File: src/rtl/spi_rc_frame_ctrl.sv
// Receive-side frame controller for spiifc: writes incoming words into a
// circular BRAM buffer, delimits frames with SPI_SS, queues frame descriptors
// and hands them to a consumer with a valid/ack handshake. Frames that do not
// fit in the buffer or the descriptor queue are dropped and counted.
module spi_rc_frame_ctrl #(
    parameter int unsigned ADDR_W     = 12,
    parameter int unsigned DESC_DEPTH = 8
) (
    input  logic              SysClk,
    input  logic              Reset_n,
    input  logic              SPI_SS,
    input  logic [15:0]       rcMemData,
    input  logic              rcMemWE,
    output logic [ADDR_W-1:0] bufWrAddr,
    output logic [15:0]       bufWrData,
    output logic              bufWE,
    output logic              frameValid,
    output logic [ADDR_W-1:0] frameStart,
    output logic [ADDR_W:0]   frameLen,
    input  logic              frameAck,
    output logic              overflow,
    output logic [7:0]        dropCount
);

    localparam int unsigned DEPTH   = 1 << ADDR_W;
    localparam int unsigned LEN_W   = ADDR_W + 1;
    localparam int unsigned DESC_AW = $clog2(DESC_DEPTH);
    localparam int unsigned CNT_W   = DESC_AW + 1;

    localparam logic [1:0] S_IDLE   = 2'd0;
    localparam logic [1:0] S_RECV   = 2'd1;
    localparam logic [1:0] S_COMMIT = 2'd2;
    localparam logic [1:0] S_DROP   = 2'd3;

    logic                r_ss_meta;
    logic                r_ss_sync;
    logic                r_ss_act_q;
    logic [1:0]          r_state;
    logic [ADDR_W-1:0]   r_wr_ptr;
    logic [ADDR_W-1:0]   r_rd_ptr;
    logic [LEN_W-1:0]    r_used;
    logic [ADDR_W-1:0]   r_frame_start;
    logic [LEN_W-1:0]    r_frame_len;
    logic [ADDR_W-1:0]   r_desc_start [DESC_DEPTH];
    logic [LEN_W-1:0]    r_desc_len   [DESC_DEPTH];
    logic [DESC_AW-1:0]  r_desc_wr;
    logic [DESC_AW-1:0]  r_desc_rd;
    logic [CNT_W-1:0]    r_desc_cnt;
    logic                r_overflow;
    logic [7:0]          r_drop_cnt;

    logic                w_ss_act;
    logic                w_ss_start;
    logic                w_ss_end;
    logic                w_buf_full;
    logic                w_desc_full;
    logic                w_ack;
    logic [1:0]          w_state_next;
    logic                w_write;
    logic                w_rewind;
    logic                w_push;
    logic                w_begin;
    logic [LEN_W-1:0]    w_ack_len;
    logic [LEN_W-1:0]    w_rew_len;

    // Slave-select edge decode (ss_act is the active-high form of SPI_SS)
    assign w_ss_act    = ~r_ss_sync;
    assign w_ss_start  = w_ss_act & ~r_ss_act_q;
    assign w_ss_end    = ~w_ss_act & r_ss_act_q;

    assign w_buf_full  = (r_used == LEN_W'(DEPTH));
    assign w_desc_full = (r_desc_cnt == CNT_W'(DESC_DEPTH));
    assign frameValid  = (r_desc_cnt != '0);
    assign frameStart  = r_desc_start[r_desc_rd];
    assign frameLen    = r_desc_len[r_desc_rd];
    assign w_ack       = frameAck & frameValid;
    assign w_ack_len   = w_ack ? frameLen : '0;
    assign w_rew_len   = w_rewind ? r_frame_len : '0;

    assign bufWE       = w_write;
    assign bufWrAddr   = r_wr_ptr;
    assign bufWrData   = rcMemData;
    assign overflow    = r_overflow;
    assign dropCount   = r_drop_cnt;

    // Two-flop synchroniser and edge-history register for SPI_SS
    always_ff @(posedge SysClk or negedge Reset_n) begin
        if (!Reset_n) begin
            r_ss_meta  <= 1'b1;
            r_ss_sync  <= 1'b1;
            r_ss_act_q <= 1'b0;
        end else begin
            r_ss_meta  <= SPI_SS;
            r_ss_sync  <= r_ss_meta;
            r_ss_act_q <= w_ss_act;
        end
    end

    // State register
    always_ff @(posedge SysClk or negedge Reset_n) begin
        if (!Reset_n) r_state <= S_IDLE;
        else          r_state <= w_state_next;
    end

    // Next-state and datapath control decode
    always_comb begin
        w_state_next = r_state;
        w_write      = 1'b0;
        w_rewind     = 1'b0;
        w_push       = 1'b0;
        w_begin      = 1'b0;
        case (r_state)
            S_IDLE: begin
                if (w_ss_start) begin
                    w_begin      = 1'b1;
                    w_state_next = S_RECV;
                end
            end
            S_RECV: begin
                if (rcMemWE && !w_buf_full) w_write = 1'b1;
                if (rcMemWE && w_buf_full) begin
                    // Frame ending on the very word that overflowed: drop now
                    if (w_ss_end) begin
                        w_rewind     = 1'b1;
                        w_state_next = S_IDLE;
                    end else begin
                        w_state_next = S_DROP;
                    end
                end else if (w_ss_end) begin
                    if ((r_frame_len == '0) && !w_write) w_state_next = S_IDLE;
                    else                                 w_state_next = S_COMMIT;
                end
            end
            S_COMMIT: begin
                if (!w_desc_full || w_ack) w_push   = 1'b1;
                else                       w_rewind = 1'b1;
                w_state_next = S_IDLE;
            end
            S_DROP: begin
                if (w_ss_end) begin
                    w_rewind     = 1'b1;
                    w_state_next = S_IDLE;
                end
            end
            default: w_state_next = S_IDLE;
        endcase
    end

    // Buffer pointers, occupancy, current-frame tracking and drop statistics
    always_ff @(posedge SysClk or negedge Reset_n) begin
        if (!Reset_n) begin
            r_wr_ptr      <= '0;
            r_rd_ptr      <= '0;
            r_used        <= '0;
            r_frame_start <= '0;
            r_frame_len   <= '0;
            r_overflow    <= 1'b0;
            r_drop_cnt    <= '0;
        end else begin
            r_used <= r_used + LEN_W'(w_write) - w_ack_len - w_rew_len;
            if (w_rewind)     r_wr_ptr <= r_frame_start;
            else if (w_write) r_wr_ptr <= r_wr_ptr + ADDR_W'(1);
            if (w_ack) r_rd_ptr <= r_rd_ptr + frameLen[ADDR_W-1:0];
            if (w_begin) begin
                r_frame_start <= r_wr_ptr;
                r_frame_len   <= '0;
            end else if (w_write) begin
                r_frame_len   <= r_frame_len + LEN_W'(1);
            end
            if (w_rewind) begin
                r_overflow <= 1'b1;
                if (r_drop_cnt != 8'hFF) r_drop_cnt <= r_drop_cnt + 8'd1;
            end
        end
    end

    // Descriptor FIFO: push on commit, pop on consumer ack
    always_ff @(posedge SysClk or negedge Reset_n) begin
        if (!Reset_n) begin
            for (int i = 0; i < int'(DESC_DEPTH); i++) begin
                r_desc_start[i] <= '0;
                r_desc_len[i]   <= '0;
            end
            r_desc_wr  <= '0;
            r_desc_rd  <= '0;
            r_desc_cnt <= '0;
        end else begin
            if (w_push) begin
                r_desc_start[r_desc_wr] <= r_frame_start;
                r_desc_len[r_desc_wr]   <= r_frame_len;
                r_desc_wr               <= r_desc_wr + DESC_AW'(1);
            end
            if (w_ack) r_desc_rd <= r_desc_rd + DESC_AW'(1);
            r_desc_cnt <= r_desc_cnt + CNT_W'(w_push) - CNT_W'(w_ack);
        end
    end

    // Occupancy must always match the pointer distance (full aliases to 0)
    a_used_matches_ptrs: assert property (@(posedge SysClk) disable iff (!Reset_n)
        r_used[ADDR_W-1:0] == ADDR_W'(r_wr_ptr - r_rd_ptr));

endmodule

File: config.mk
export PLATFORM = asap7
export DESIGN_NAME = spi_rc_frame_ctrl
export DESIGN_NICKNAME = d
export VERILOG_FILES = /design/src/rtl/spi_rc_frame_ctrl.sv
export SDC_FILE = /design/constraint.sdc
export NUM_CORES = 1
export LEC_CHECK = 0
export ABC_CLOCK_PERIOD_IN_PS = 760
export BUFFER_PORTS_ARGS = -buffer_cell BUFx2_ASAP7_75t_R
export CAP_MARGIN = 20
export CORE_ASPECT_RATIO = 0.9
export CORE_UTILIZATION = 30
export CORNER = BC
export CTS_BUF_LIST = BUFx8_ASAP7_75t_R
export DETAILED_ROUTE_END_ITERATION = 12
export REMOVE_ABC_BUFFERS = 1
export SLEW_MARGIN = 20
export SYNTH_ARGS = -nofsm -noshare
export SYNTH_HDL_FRONTEND = slang
export SYNTH_SLANG_ARGS = --single-unit
File: constraint.sdc
# times in ps, capacitances in fF
create_clock -name SysClk -period 760 [get_ports SysClk]
set_clock_uncertainty 10 [all_clocks]
set_input_delay 38 -clock SysClk [delete_from_list [all_inputs] [get_ports SysClk]]
set_output_delay 38 -clock SysClk [all_outputs]
set_load 5 [all_outputs]
==> results of run 1 <==
## state kept, by name, summed over array words and instances (netlist names), 2 cells and up
register,cells
r_used,13
r_frame_len,13
r_desc_start,96
r_desc_cnt,4
r_frame_start,12
dropCount,8
r_desc_rd,3
r_state,2
r_desc_len,104
r_desc_wr,3
bufWrAddr,12
## routing by layer
layer / wire length [µm] / part of all wire
M2: 2070 / 0.38
M3: 2740 / 0.50
M4: 546 / 0.10
M5: 113 / 0.021
M6: 10 / 0.0018
M7: 0 / 0
## final cells by class
type                       instances  area [µm²]
fill                            3515         498
timing repair buffer              86        8.00
multi-input combinational       1034         108
clock inverter                    18        1.06
tap                              241        7.03
inverter                         127        5.58
tie                              274        12.0
sequential                       274         104
clock buffer                      46        8.05
## metrics by stage
stage                     area [µm²]  hold slack (ps)
final                            254             8.77
after global routing             254             6.71
after CTS                        253            0.130
after detailed placement         243             28.2
after global placement           242             27.8
after floorplan                  229             2.21
## worst max-delay path by stage
| stage | to | slack [ps] | startpoint | cells after the start |
|---|---|---|---|---|
| final | r_used[11] | 178 | r_desc_rd[1] | 15 |
| after global routing | r_used[11] | 172 | r_used[9] | 20 |
| after CTS | r_used[11] | 193 | r_used[9] | 20 |
| after detailed placement | r_used[11] | 194 | r_used[9] | 20 |
| after global placement | r_used[11] | 201 | r_used[9] | 20 |
| after floorplan | r_used[11] | -202 | r_desc_rd[1] | 17 |
## power by group
group          total, mW  switching (mW)  internal [mW]
sequential          1.11           0.235          0.873
combinational       2.09            1.01           1.08
clock              0.492           0.212          0.280
total               3.69            1.46           2.23
## logic make-up (layout without fill, tap and decap cells)
kind of cell / count (synthesis) / in the layout
compound gates: 434 / 434
xor+xnor: 60 / 60
fa+ha+maj: 17 / 17
buf+inv: 269 / 277
flops: 274 / 274
other cells: 1 / 274
simple gates: 523 / 523
## cell usage after synthesis, types with 5 or more instances
cell type      n
DFFASRHQNx1  274
AOI21x1      186
BUFx2        141
NAND2x1      133
INVx1        126
AND2x2       122
AND3x1       119
OA211x2       74
OA21x2        68
AO21x1        52
OR3x1         48
XNOR2x2       44
OR2x2         43
OAI21x1       34
NOR2x1        32
XOR2x2        16
FAx1          14
AND4x1         7
OR4x1          6
AO221x1        5
## worst max-delay path, delay by kind of cell (launching register included)
| family | cells | cell delay, ps |
|---|---|---|
| AOI/OAI and AO/OA | 6 | 175 |
| buffers and inverters | 1 | 35 |
| and+or+nand+nor | 6 | 131 |
| DFF | 1 | 49 |
| xor gates and xnor gates | 1 | 25 |
| adders and majority gates | 1 | 60 |
## repair_timing
action                    in CTS  in global routing
setup buffers                  0                  0
hold endpoints to repair      18                 35
hold buffers                   6                  2
==> impl_metrics.yaml, run 1 <==
timing:
  period_needed_ps: 582
  finalCritPeriodShare: 0.765
  setup_ws_ps: 178
  rsz0062_at_grt: "no"
  slew_viol_final: 0
  max_freq_mhz: 1720
  worst_slew_pin_slew_ps: 260
  setup_tns_ps: 0
  max_slew_margin: 0.189
  setup_viol: 0
  hold_viol_final: 0
cells_and_area:
  area_growth_syn_to_layout_pct: 11.3
  fin_cells: 2100
  final_nets: 1868
  drive_gt1_frac: 0.281
  diodes: 0
  fin_util: 0.337
  most-common-layout-cells: "DFFASRHQNx1, TIEHIx1, AOI21x1"
synth:
  synth_cell_types: 38
  synth_cells: 1578
  yosysTopAreaCell: "DFFASRHQNx1"
  synthAdderAreaFrac: 0.0143
  synth_compound_area_frac: 0.213
  synth_area_leaders: "DFFASRHQNx1, AOI21x1, NAND2x1, AND2x2, AND3x1"
  yosys.area_share.simple: 0.204
  ys_seq_area_frac: 0.456
  synth-xor-area-share: 0.0422
  synth_top_area_share: 0.456
  synth_comb_area_leader: "compound AO/OA/AOI/OAI gates"
  synthFlopType: "DFFASRHQNx1"
  ys_warn_count: 1
  synth_area_per_cell_um2: 0.144
  async_reset_ff_frac: 1.00
  syn_area_um2: 228
  synth_seq_cells: 274
global_route:
  grt_overflow: 0
  m4_usage: 0.0194
  first_global_vias: 13800
  gr-max-usage-layer: "M2"
  grt_first_pass_wirelength_um: 8160
  grt_max_degree: 116
  grtUsagem3: 0.155
  m2_usage: 0.176
  grt_usage: 0.0745
pwr:
  vdd_ir_drop_max_v: 0.00466
  p_leak_nw: 138
  power.total_mw: 3.69
  cellPowerDensity_nw_per_um2: 14600
critical_path:
  crit_type: "reg2reg"
  cp_data_required_time_ps: 798
  max_stage_delay_ps: 81
  crit_path_end_kind: "register"
  slowest_stage: "OA211x2"
  reg2reg_to: "r_used[11]"
  r2r_start: "r_desc_rd[1]"
  crit_chain: "BUFx6f -> OA211x2 -> OR3x1 -> OA21x2 -> AND2x2 -> FAx1 -> AND2x2 -> OR2x2 -> AND3x1 -> OAI21x1 -> AO221x1 -> AND4x1 -> OA211x2 -> AO221x1 -> XOR2x2"
  reg2reg_slack_ps: 178
  critPathLaunchType: "register"
  cp_data_arrival_time_ps: 619
  cp_max_fo: 115
  r2r.worst_path.cells: 15
cts:
  ctsResizeCount: 0
  cts_tree: "done"
  cts.sinks: 274
  cts_buffers: 36
  cts_root_buf: "BUFx8"
  cts_max_level: 2
  clk_latency_ps: 63
  clk_pin_slew_ps: 12
  clk_path_buf_depth: 3
drt:
  drc: 0
  wl_per_cell_um: 2.61
  drt-total-wl_um: 5480
  via_per_inst: 7.43
  dr.pass1.iters: 7
  drtIter0Drc: 397
  dr_total_vias: 15600
  ant_nets: 0
run:
  drv_cap: 0
floorplan:
  rows: 96
  fp.dieW_um: 31.1
  fp.dieArea_um2: 874
  io_pins: 85
  start_util: 0.303
  die_h_um: 28.2
  core-area_um2: 752
run_status:
  status: "completed"
place:
  dp_slack_ps: 194
  dp.cells: 2025
  gp_congestion: 0.554
  dp_hpwl_um: 3400
  portBuffers: 52
hold_path:
  hp-class: "in2async"
No activity file was read; power rests on OpenSTA's default activity.
==> run 2: changes to the inputs <==
--- a/config.mk
+++ b/config.mk
@@ -5,7 +5,7 @@
 export SDC_FILE = /design/constraint.sdc
 export NUM_CORES = 1
 export LEC_CHECK = 0
-export ABC_CLOCK_PERIOD_IN_PS = 760
+export ABC_CLOCK_PERIOD_IN_PS = 510
 export BUFFER_PORTS_ARGS = -buffer_cell BUFx2_ASAP7_75t_R
 export CAP_MARGIN = 20
 export CORE_ASPECT_RATIO = 0.9
==> constraint.sdc (replaced) <==
# times in ps, capacitances in fF
create_clock -name SysClk -period 510 [get_ports SysClk]
set_clock_uncertainty 10 [all_clocks]
set_input_delay 25.5 -clock SysClk [delete_from_list [all_inputs] [get_ports SysClk]]
set_output_delay 25.5 -clock SysClk [all_outputs]
set_load 5 [all_outputs]
==> impl_metrics.yaml, run 2 (synthesis gave the netlist of run 1 again) <==
run_status:
  status: "completed"
critical_path:
  slowest_stage: "DFFASRHQNx1"
  cpLargestDelayFamily: "simple AND/OR/NAND/NOR gates"
  crit_chain: "AND4x1 -> AND4x2 -> AND2x2 -> AND5x1 -> AOI21x1 -> BUFx10 -> NOR2x2 -> FAx1 -> INVx1 -> XNOR2x2 -> FAx1 -> INVx1 -> AND3x1 -> OAI21x1 -> AO221x1 -> AND4x1 -> OA211x2 -> AO221x1 -> XOR2x2"
  cp_data_required_time_ps: 550
  crit_type: "reg2reg"
  cp_max_fo: 34
  critPathLaunchType: "register"
  crit_path_end_kind: "register"
  cp_num_buf_inv: 3
  max_stage_delay_ps: 43
  path_depth: 19
  cp_data_arrival_time_ps: 534
  r2r.worst_path.cells: 19
timing:
  hold_viol_final: 0
  period_needed_ps: 494
  whs_ps: 3.41
  worst_slew_pin_slew_ps: 222
  setup_tns_ps: 0
  setup_viol: 0
  max_slew_margin: 0.305
  max_freq_mhz: 2030
  rsz0062_at_grt: "no"
  finalCritPeriodShare: 0.968
  slew_viol_final: 0
pwr:
  power.total_mw: 5.47
  vdd_ir_drop_max_v: 0.00752
  p_leak_nw: 137
  cellPowerDensity_nw_per_um2: 21500
drt:
  wl_per_cell_um: 2.63
  m3_length_um: 2750
  drt-total-wl_um: 5580
  via_per_inst: 7.50
  wl_m4_um: 569
  drc: 0
  dr.pass1.iters: 4
  top_layer: "M6"
  m2_length_um: 2110
  drtIter0Drc: 354
  ant_nets: 0
  dr_total_vias: 15900
place:
  portBuffers: 52
  dp_hpwl_um: 3520
  dp.cells: 2046
  gp_congestion: 0.566
cts:
  clk_latency_ps: 64
  cts.sinks: 274
  cts_tree: "done"
  clk_pin_slew_ps: 11
  cts_root_buf: "BUFx8"
  cts_max_level: 2
  cts_buffers: 35
  clk_path_buf_depth: 3
cells_and_area:
  final_nets: 1893
  fin_cells: 2120
  largest_reg_flops: 104
  area_growth_syn_to_layout_pct: 11.8
  drive_gt1_frac: 0.287
  most-common-layout-cells: "DFFASRHQNx1, TIEHIx1, AOI21x1"
  diodes: 0
  largest_register: "r_desc_len"
  reg_top3: "r_desc_len: 104 flops, r_desc_start: 96 flops"
global_route:
  grt_max_degree: 90
  grt_usage: 0.0762
  grt_overflow: 0
  first_global_vias: 14000
  grt_first_pass_wirelength_um: 8370
floorplan:
  fp.dieArea_um2: 874
  rows: 96
  core-area_um2: 752
  fp.dieW_um: 31.1
  io_pins: 85
  start_util: 0.303
  die_h_um: 28.2
hold_path:
  hp-class: "in2async"
run:
  drv_cap: 0
run 2: cell types whose count changed in the layout (fill, tap and decap cells not counted), moves of 2 or more:
| cell | before | now |
|---|---|---|
| BUFx8 | 46 | 41 |
| INVx2 | 5 | 2 |
| BUFx10 | 4 | 2 |
| INVx3 | 4 | 1 |
| BUFx2 | 59 | 64 |
| BUFx3 | 12 | 36 |
| INVx1 | 134 | 139 |
run 2: path summary, 6_finish.rpt:
path,start,to,slack [ps]
max,r_used[5],r_used[11],16
min,Reset_n,r_desc_len[102],3
max reg2reg,r_used[5],r_used[11],16
min reg2reg,r_ss_meta,r_ss_sync,21
max in group asynchronous,Reset_n,dropCount[6],408
min in group SysClk,frameAck,r_desc_cnt[0],9
run 2: layout make-up:
| cell class | instances | area [µm²] |
|---|---|---|
| fillers | 3515 | 497 |
| inverters | 127 | 5.58 |
| well taps | 241 | 7.03 |
| clock buffers | 41 | 7.17 |
| multi-input cells | 1034 | 108 |
| flip-flops and latches | 274 | 104 |
| tie cells | 274 | 12.0 |
| clock inverters | 17 | 1.12 |
| repair buffers | 112 | 10.0 |
run 2: what timing repair did:
action                     4_1_cts  5_1_grt
hold buffers                    13        0
hold endpoints to repair        66        0
gates resized for setup          0        4
setup buffers                    0        1
setup endpoints to repair        0        2
run 2: routing by layer:
layer  global-route usage  up-vias
M1                      -     5495
M2                  0.183     9368
M3                  0.155      901
M4                 0.0191      129
M5                 0.0140       14
M6                0.00120        0
M7                      0        -
run 2: worst register-to-register path, delay by kind of cell (launching register included):
family,cells,stage delay (ps)
AOI/OAI and AO/OA,5,91
adders and majority gates,2,65
xor gates and xnor gates,2,55
and+or+nand+nor,7,161
buffers and inverters,3,56
DFF,1,43
run 2: power breakdown:
group / switching [mW] / internal, mW / leakage [nW]
Clock: 0.305 / 0.372 / 6.70
Sequential: 0.321 / 1.30 / 33.8
Combinational: 1.54 / 1.63 / 97.0
run 2: per-stage QoR:
step | util | setup slack, ps | area, µm²
final | 0.339 | 16.3 | 255
after global routing | 0.339 | 2.86 | 255
after CTS | 0.338 | 5.43 | 254
after detailed placement | 0.326 | 7.16 | 245
after global placement | 0.325 | 10.8 | 244
after floorplan | - | -452 | 229
==> run 3: changes to the inputs <==
--- a/config.mk
+++ b/config.mk
@@ -5,7 +5,7 @@
 export SDC_FILE = /design/constraint.sdc
 export NUM_CORES = 1
 export LEC_CHECK = 0
-export ABC_CLOCK_PERIOD_IN_PS = 510
+export ABC_CLOCK_PERIOD_IN_PS = 635
 export BUFFER_PORTS_ARGS = -buffer_cell BUFx2_ASAP7_75t_R
 export CAP_MARGIN = 20
 export CORE_ASPECT_RATIO = 0.9
==> constraint.sdc (replaced) <==
# times in ps, capacitances in fF
create_clock -name SysClk -period 635 [get_ports SysClk]
set_clock_uncertainty 10 [all_clocks]
set_input_delay 31.75 -clock SysClk [delete_from_list [all_inputs] [get_ports SysClk]]
set_output_delay 31.75 -clock SysClk [all_outputs]
set_load 5 [all_outputs]
==> impl_metrics.yaml, run 3 (synthesis gave the netlist of run 1 again) <==
drt:
  via_per_inst: 7.45
  ant_nets: 0
  wl_per_cell_um: 2.63
  drtIter0Drc: 275
  dr_total_vias: 15700
  drt-total-wl_um: 5520
  dr.pass1.iters: 4
  drc: 0
critical_path:
  cp_data_required_time_ps: 673
  reg2reg_slack_ps: 71
  cpLargestDelayFamily: "compound AO/OA/AOI/OAI gates"
  r2r_start: "r_desc_rd[0]"
  crit_type: "reg2reg"
  cp-startpoint: "r_desc_rd[0]"
  critPathLaunchType: "register"
  max_stage_delay_ps: 102
  crit_chain: "BUFx6f -> NAND2x1 -> OA211x2 -> OR3x1 -> OA21x2 -> AND2x2 -> FAx1 -> XOR2x2 -> OA21x2 -> NOR2x1 -> AO221x1 -> AND4x1 -> OA211x2 -> AO221x1 -> XOR2x2"
  slowest_stage: "FAx1"
  cp_data_arrival_time_ps: 602
  cp_num_buf_inv: 1
  cp_max_fo: 110
  crit_path_end_kind: "register"
place:
  dp.cells: 2027
  gp_congestion: 0.541
  dp_slack_ps: 100
  placed_area_um2: 243
  dp_hpwl_um: 3430
  portBuffers: 52
pwr:
  power.total_mw: 4.43
  p_sw_frac: 0.395
  clkPwrFrac: 0.135
  vdd_ir_drop_max_v: 0.00735
  pwr-share-seq: 0.297
  p_leak_nw: 138
  p_comb_frac: 0.568
  p_sw_mw: 1.75
  cellPowerDensity_nw_per_um2: 17400
  internal_power_mw: 2.68
cts:
  cts_hold_buf: 8
  cts.sinks: 274
  cts_max_level: 2
  clk_latency_ps: 64
  clk_pin_slew_ps: 11
  cts_buffers: 35
  postCtsSetupBuffers: 0
  clk_path_buf_depth: 3
  ctsResizeCount: 0
  cts_root_buf: "BUFx8"
  cts_tree: "done"
global_route:
  grt_first_pass_wirelength_um: 8310
  grt_overflow: 0
  first_global_vias: 14000
  grt_max_degree: 111
  grt_usage: 0.0756
cells_and_area:
  largest_reg_flops: 104
  reg_top3: "r_desc_len: 104 flops, r_desc_start: 96 flops"
  largest_register: "r_desc_len"
  most-common-layout-cells: "DFFASRHQNx1, TIEHIx1, AOI21x1"
  fin_util: 0.338
  drive_gt1_frac: 0.283
  area_growth_syn_to_layout_pct: 11.4
  final_nets: 1872
  fin_cells: 2102
  diodes: 0
  design_area_um2: 254
timing:
  setup_viol: 0
  max_freq_mhz: 1770
  max_slew_margin: 0.253
  whs_ps: 5.52
  finalCritPeriodShare: 0.888
  worst_slew_pin_slew_ps: 239
  hold_viol_final: 0
  setup_tns_ps: 0
  setup_ws_ps: 70.8
  slew_viol_final: 0
  period_needed_ps: 564
  rsz0062_at_grt: "no"
floorplan:
  rows: 96
  die_h_um: 28.2
  start_util: 0.303
  fp.dieW_um: 31.1
  core-area_um2: 752
  io_pins: 85
  fp.dieArea_um2: 874
hold_path:
  hp-class: "in2reg"
  min-delay-start: "SPI_SS"
run:
  drv_cap: 0
run_status:
  status: "completed"
## run 3: changes by cell type in the layout (fill, tap and decap cells not counted), sizes merged
| cell | delta |
|---|---|
| BUF | -14 |
| INV | -3 |
| CKINVDC | -1 |
## run 3: power by group through the flow
| stage | combinational [mW] | sequential (mW) | clock [mW] |
|---|---|---|---|
| 5_1_grt | 2.62 | 1.33 | 0.627 |
| 3_5_place_dp | 2.51 | 1.33 | 0 |
| 6_report | 2.51 | 1.31 | 0.600 |
| 4_1_cts | 2.52 | 1.31 | 0.605 |
| 2_1_floorplan | 2.12 | 1.38 | 0 |
| 3_3_place_gp | 2.49 | 1.32 | 0 |
## run 3: worst register-to-register path, stage by stage (launching register included)
cell and delay, ps:
DFFASRHQNx1 45, BUFx6f 38, NAND2x1 92, OA211x2 24, OR3x1 13, OA21x2 17, AND2x2 18, FAx1 102
XOR2x2 50, OA21x2 19, NOR2x1 11, AO221x1 23, AND4x1 12, OA211x2 24, AO221x1 24, XOR2x2 25
## run 3: path summary, 6_finish.rpt
kind,to,depth (start not counted)
setup / recovery,r_used[11],15
hold / removal,r_ss_meta,5
setup reg to reg,r_used[11],15
hold reg to reg,r_ss_sync,1
max in group asynchronous,r_ss_sync,5
min in group asynchronous,r_desc_len[38],4
## run 3: cell type report
cell class	instances	area [µm²]
Inverter	127	5.58
Clock buffer	48	8.40
Timing Repair Buffer	91	8.28
Clock inverter	13	0.802
Fill cell	3501	498
Sequential cell	274	104
Tie cell	274	12.0
Multi-Input combinational cell	1034	108
Tap cell	241	7.03
## run 3: routing by layer
metal	wire, µm	track usage	part of all wire
M2	2060	0.175	0.37
M3	2830	0.159	0.51
M4	522	0.0197	0.094
M5	102	0.0127	0.018
M6	10	0.00120	0.0018
M7	0	0	0
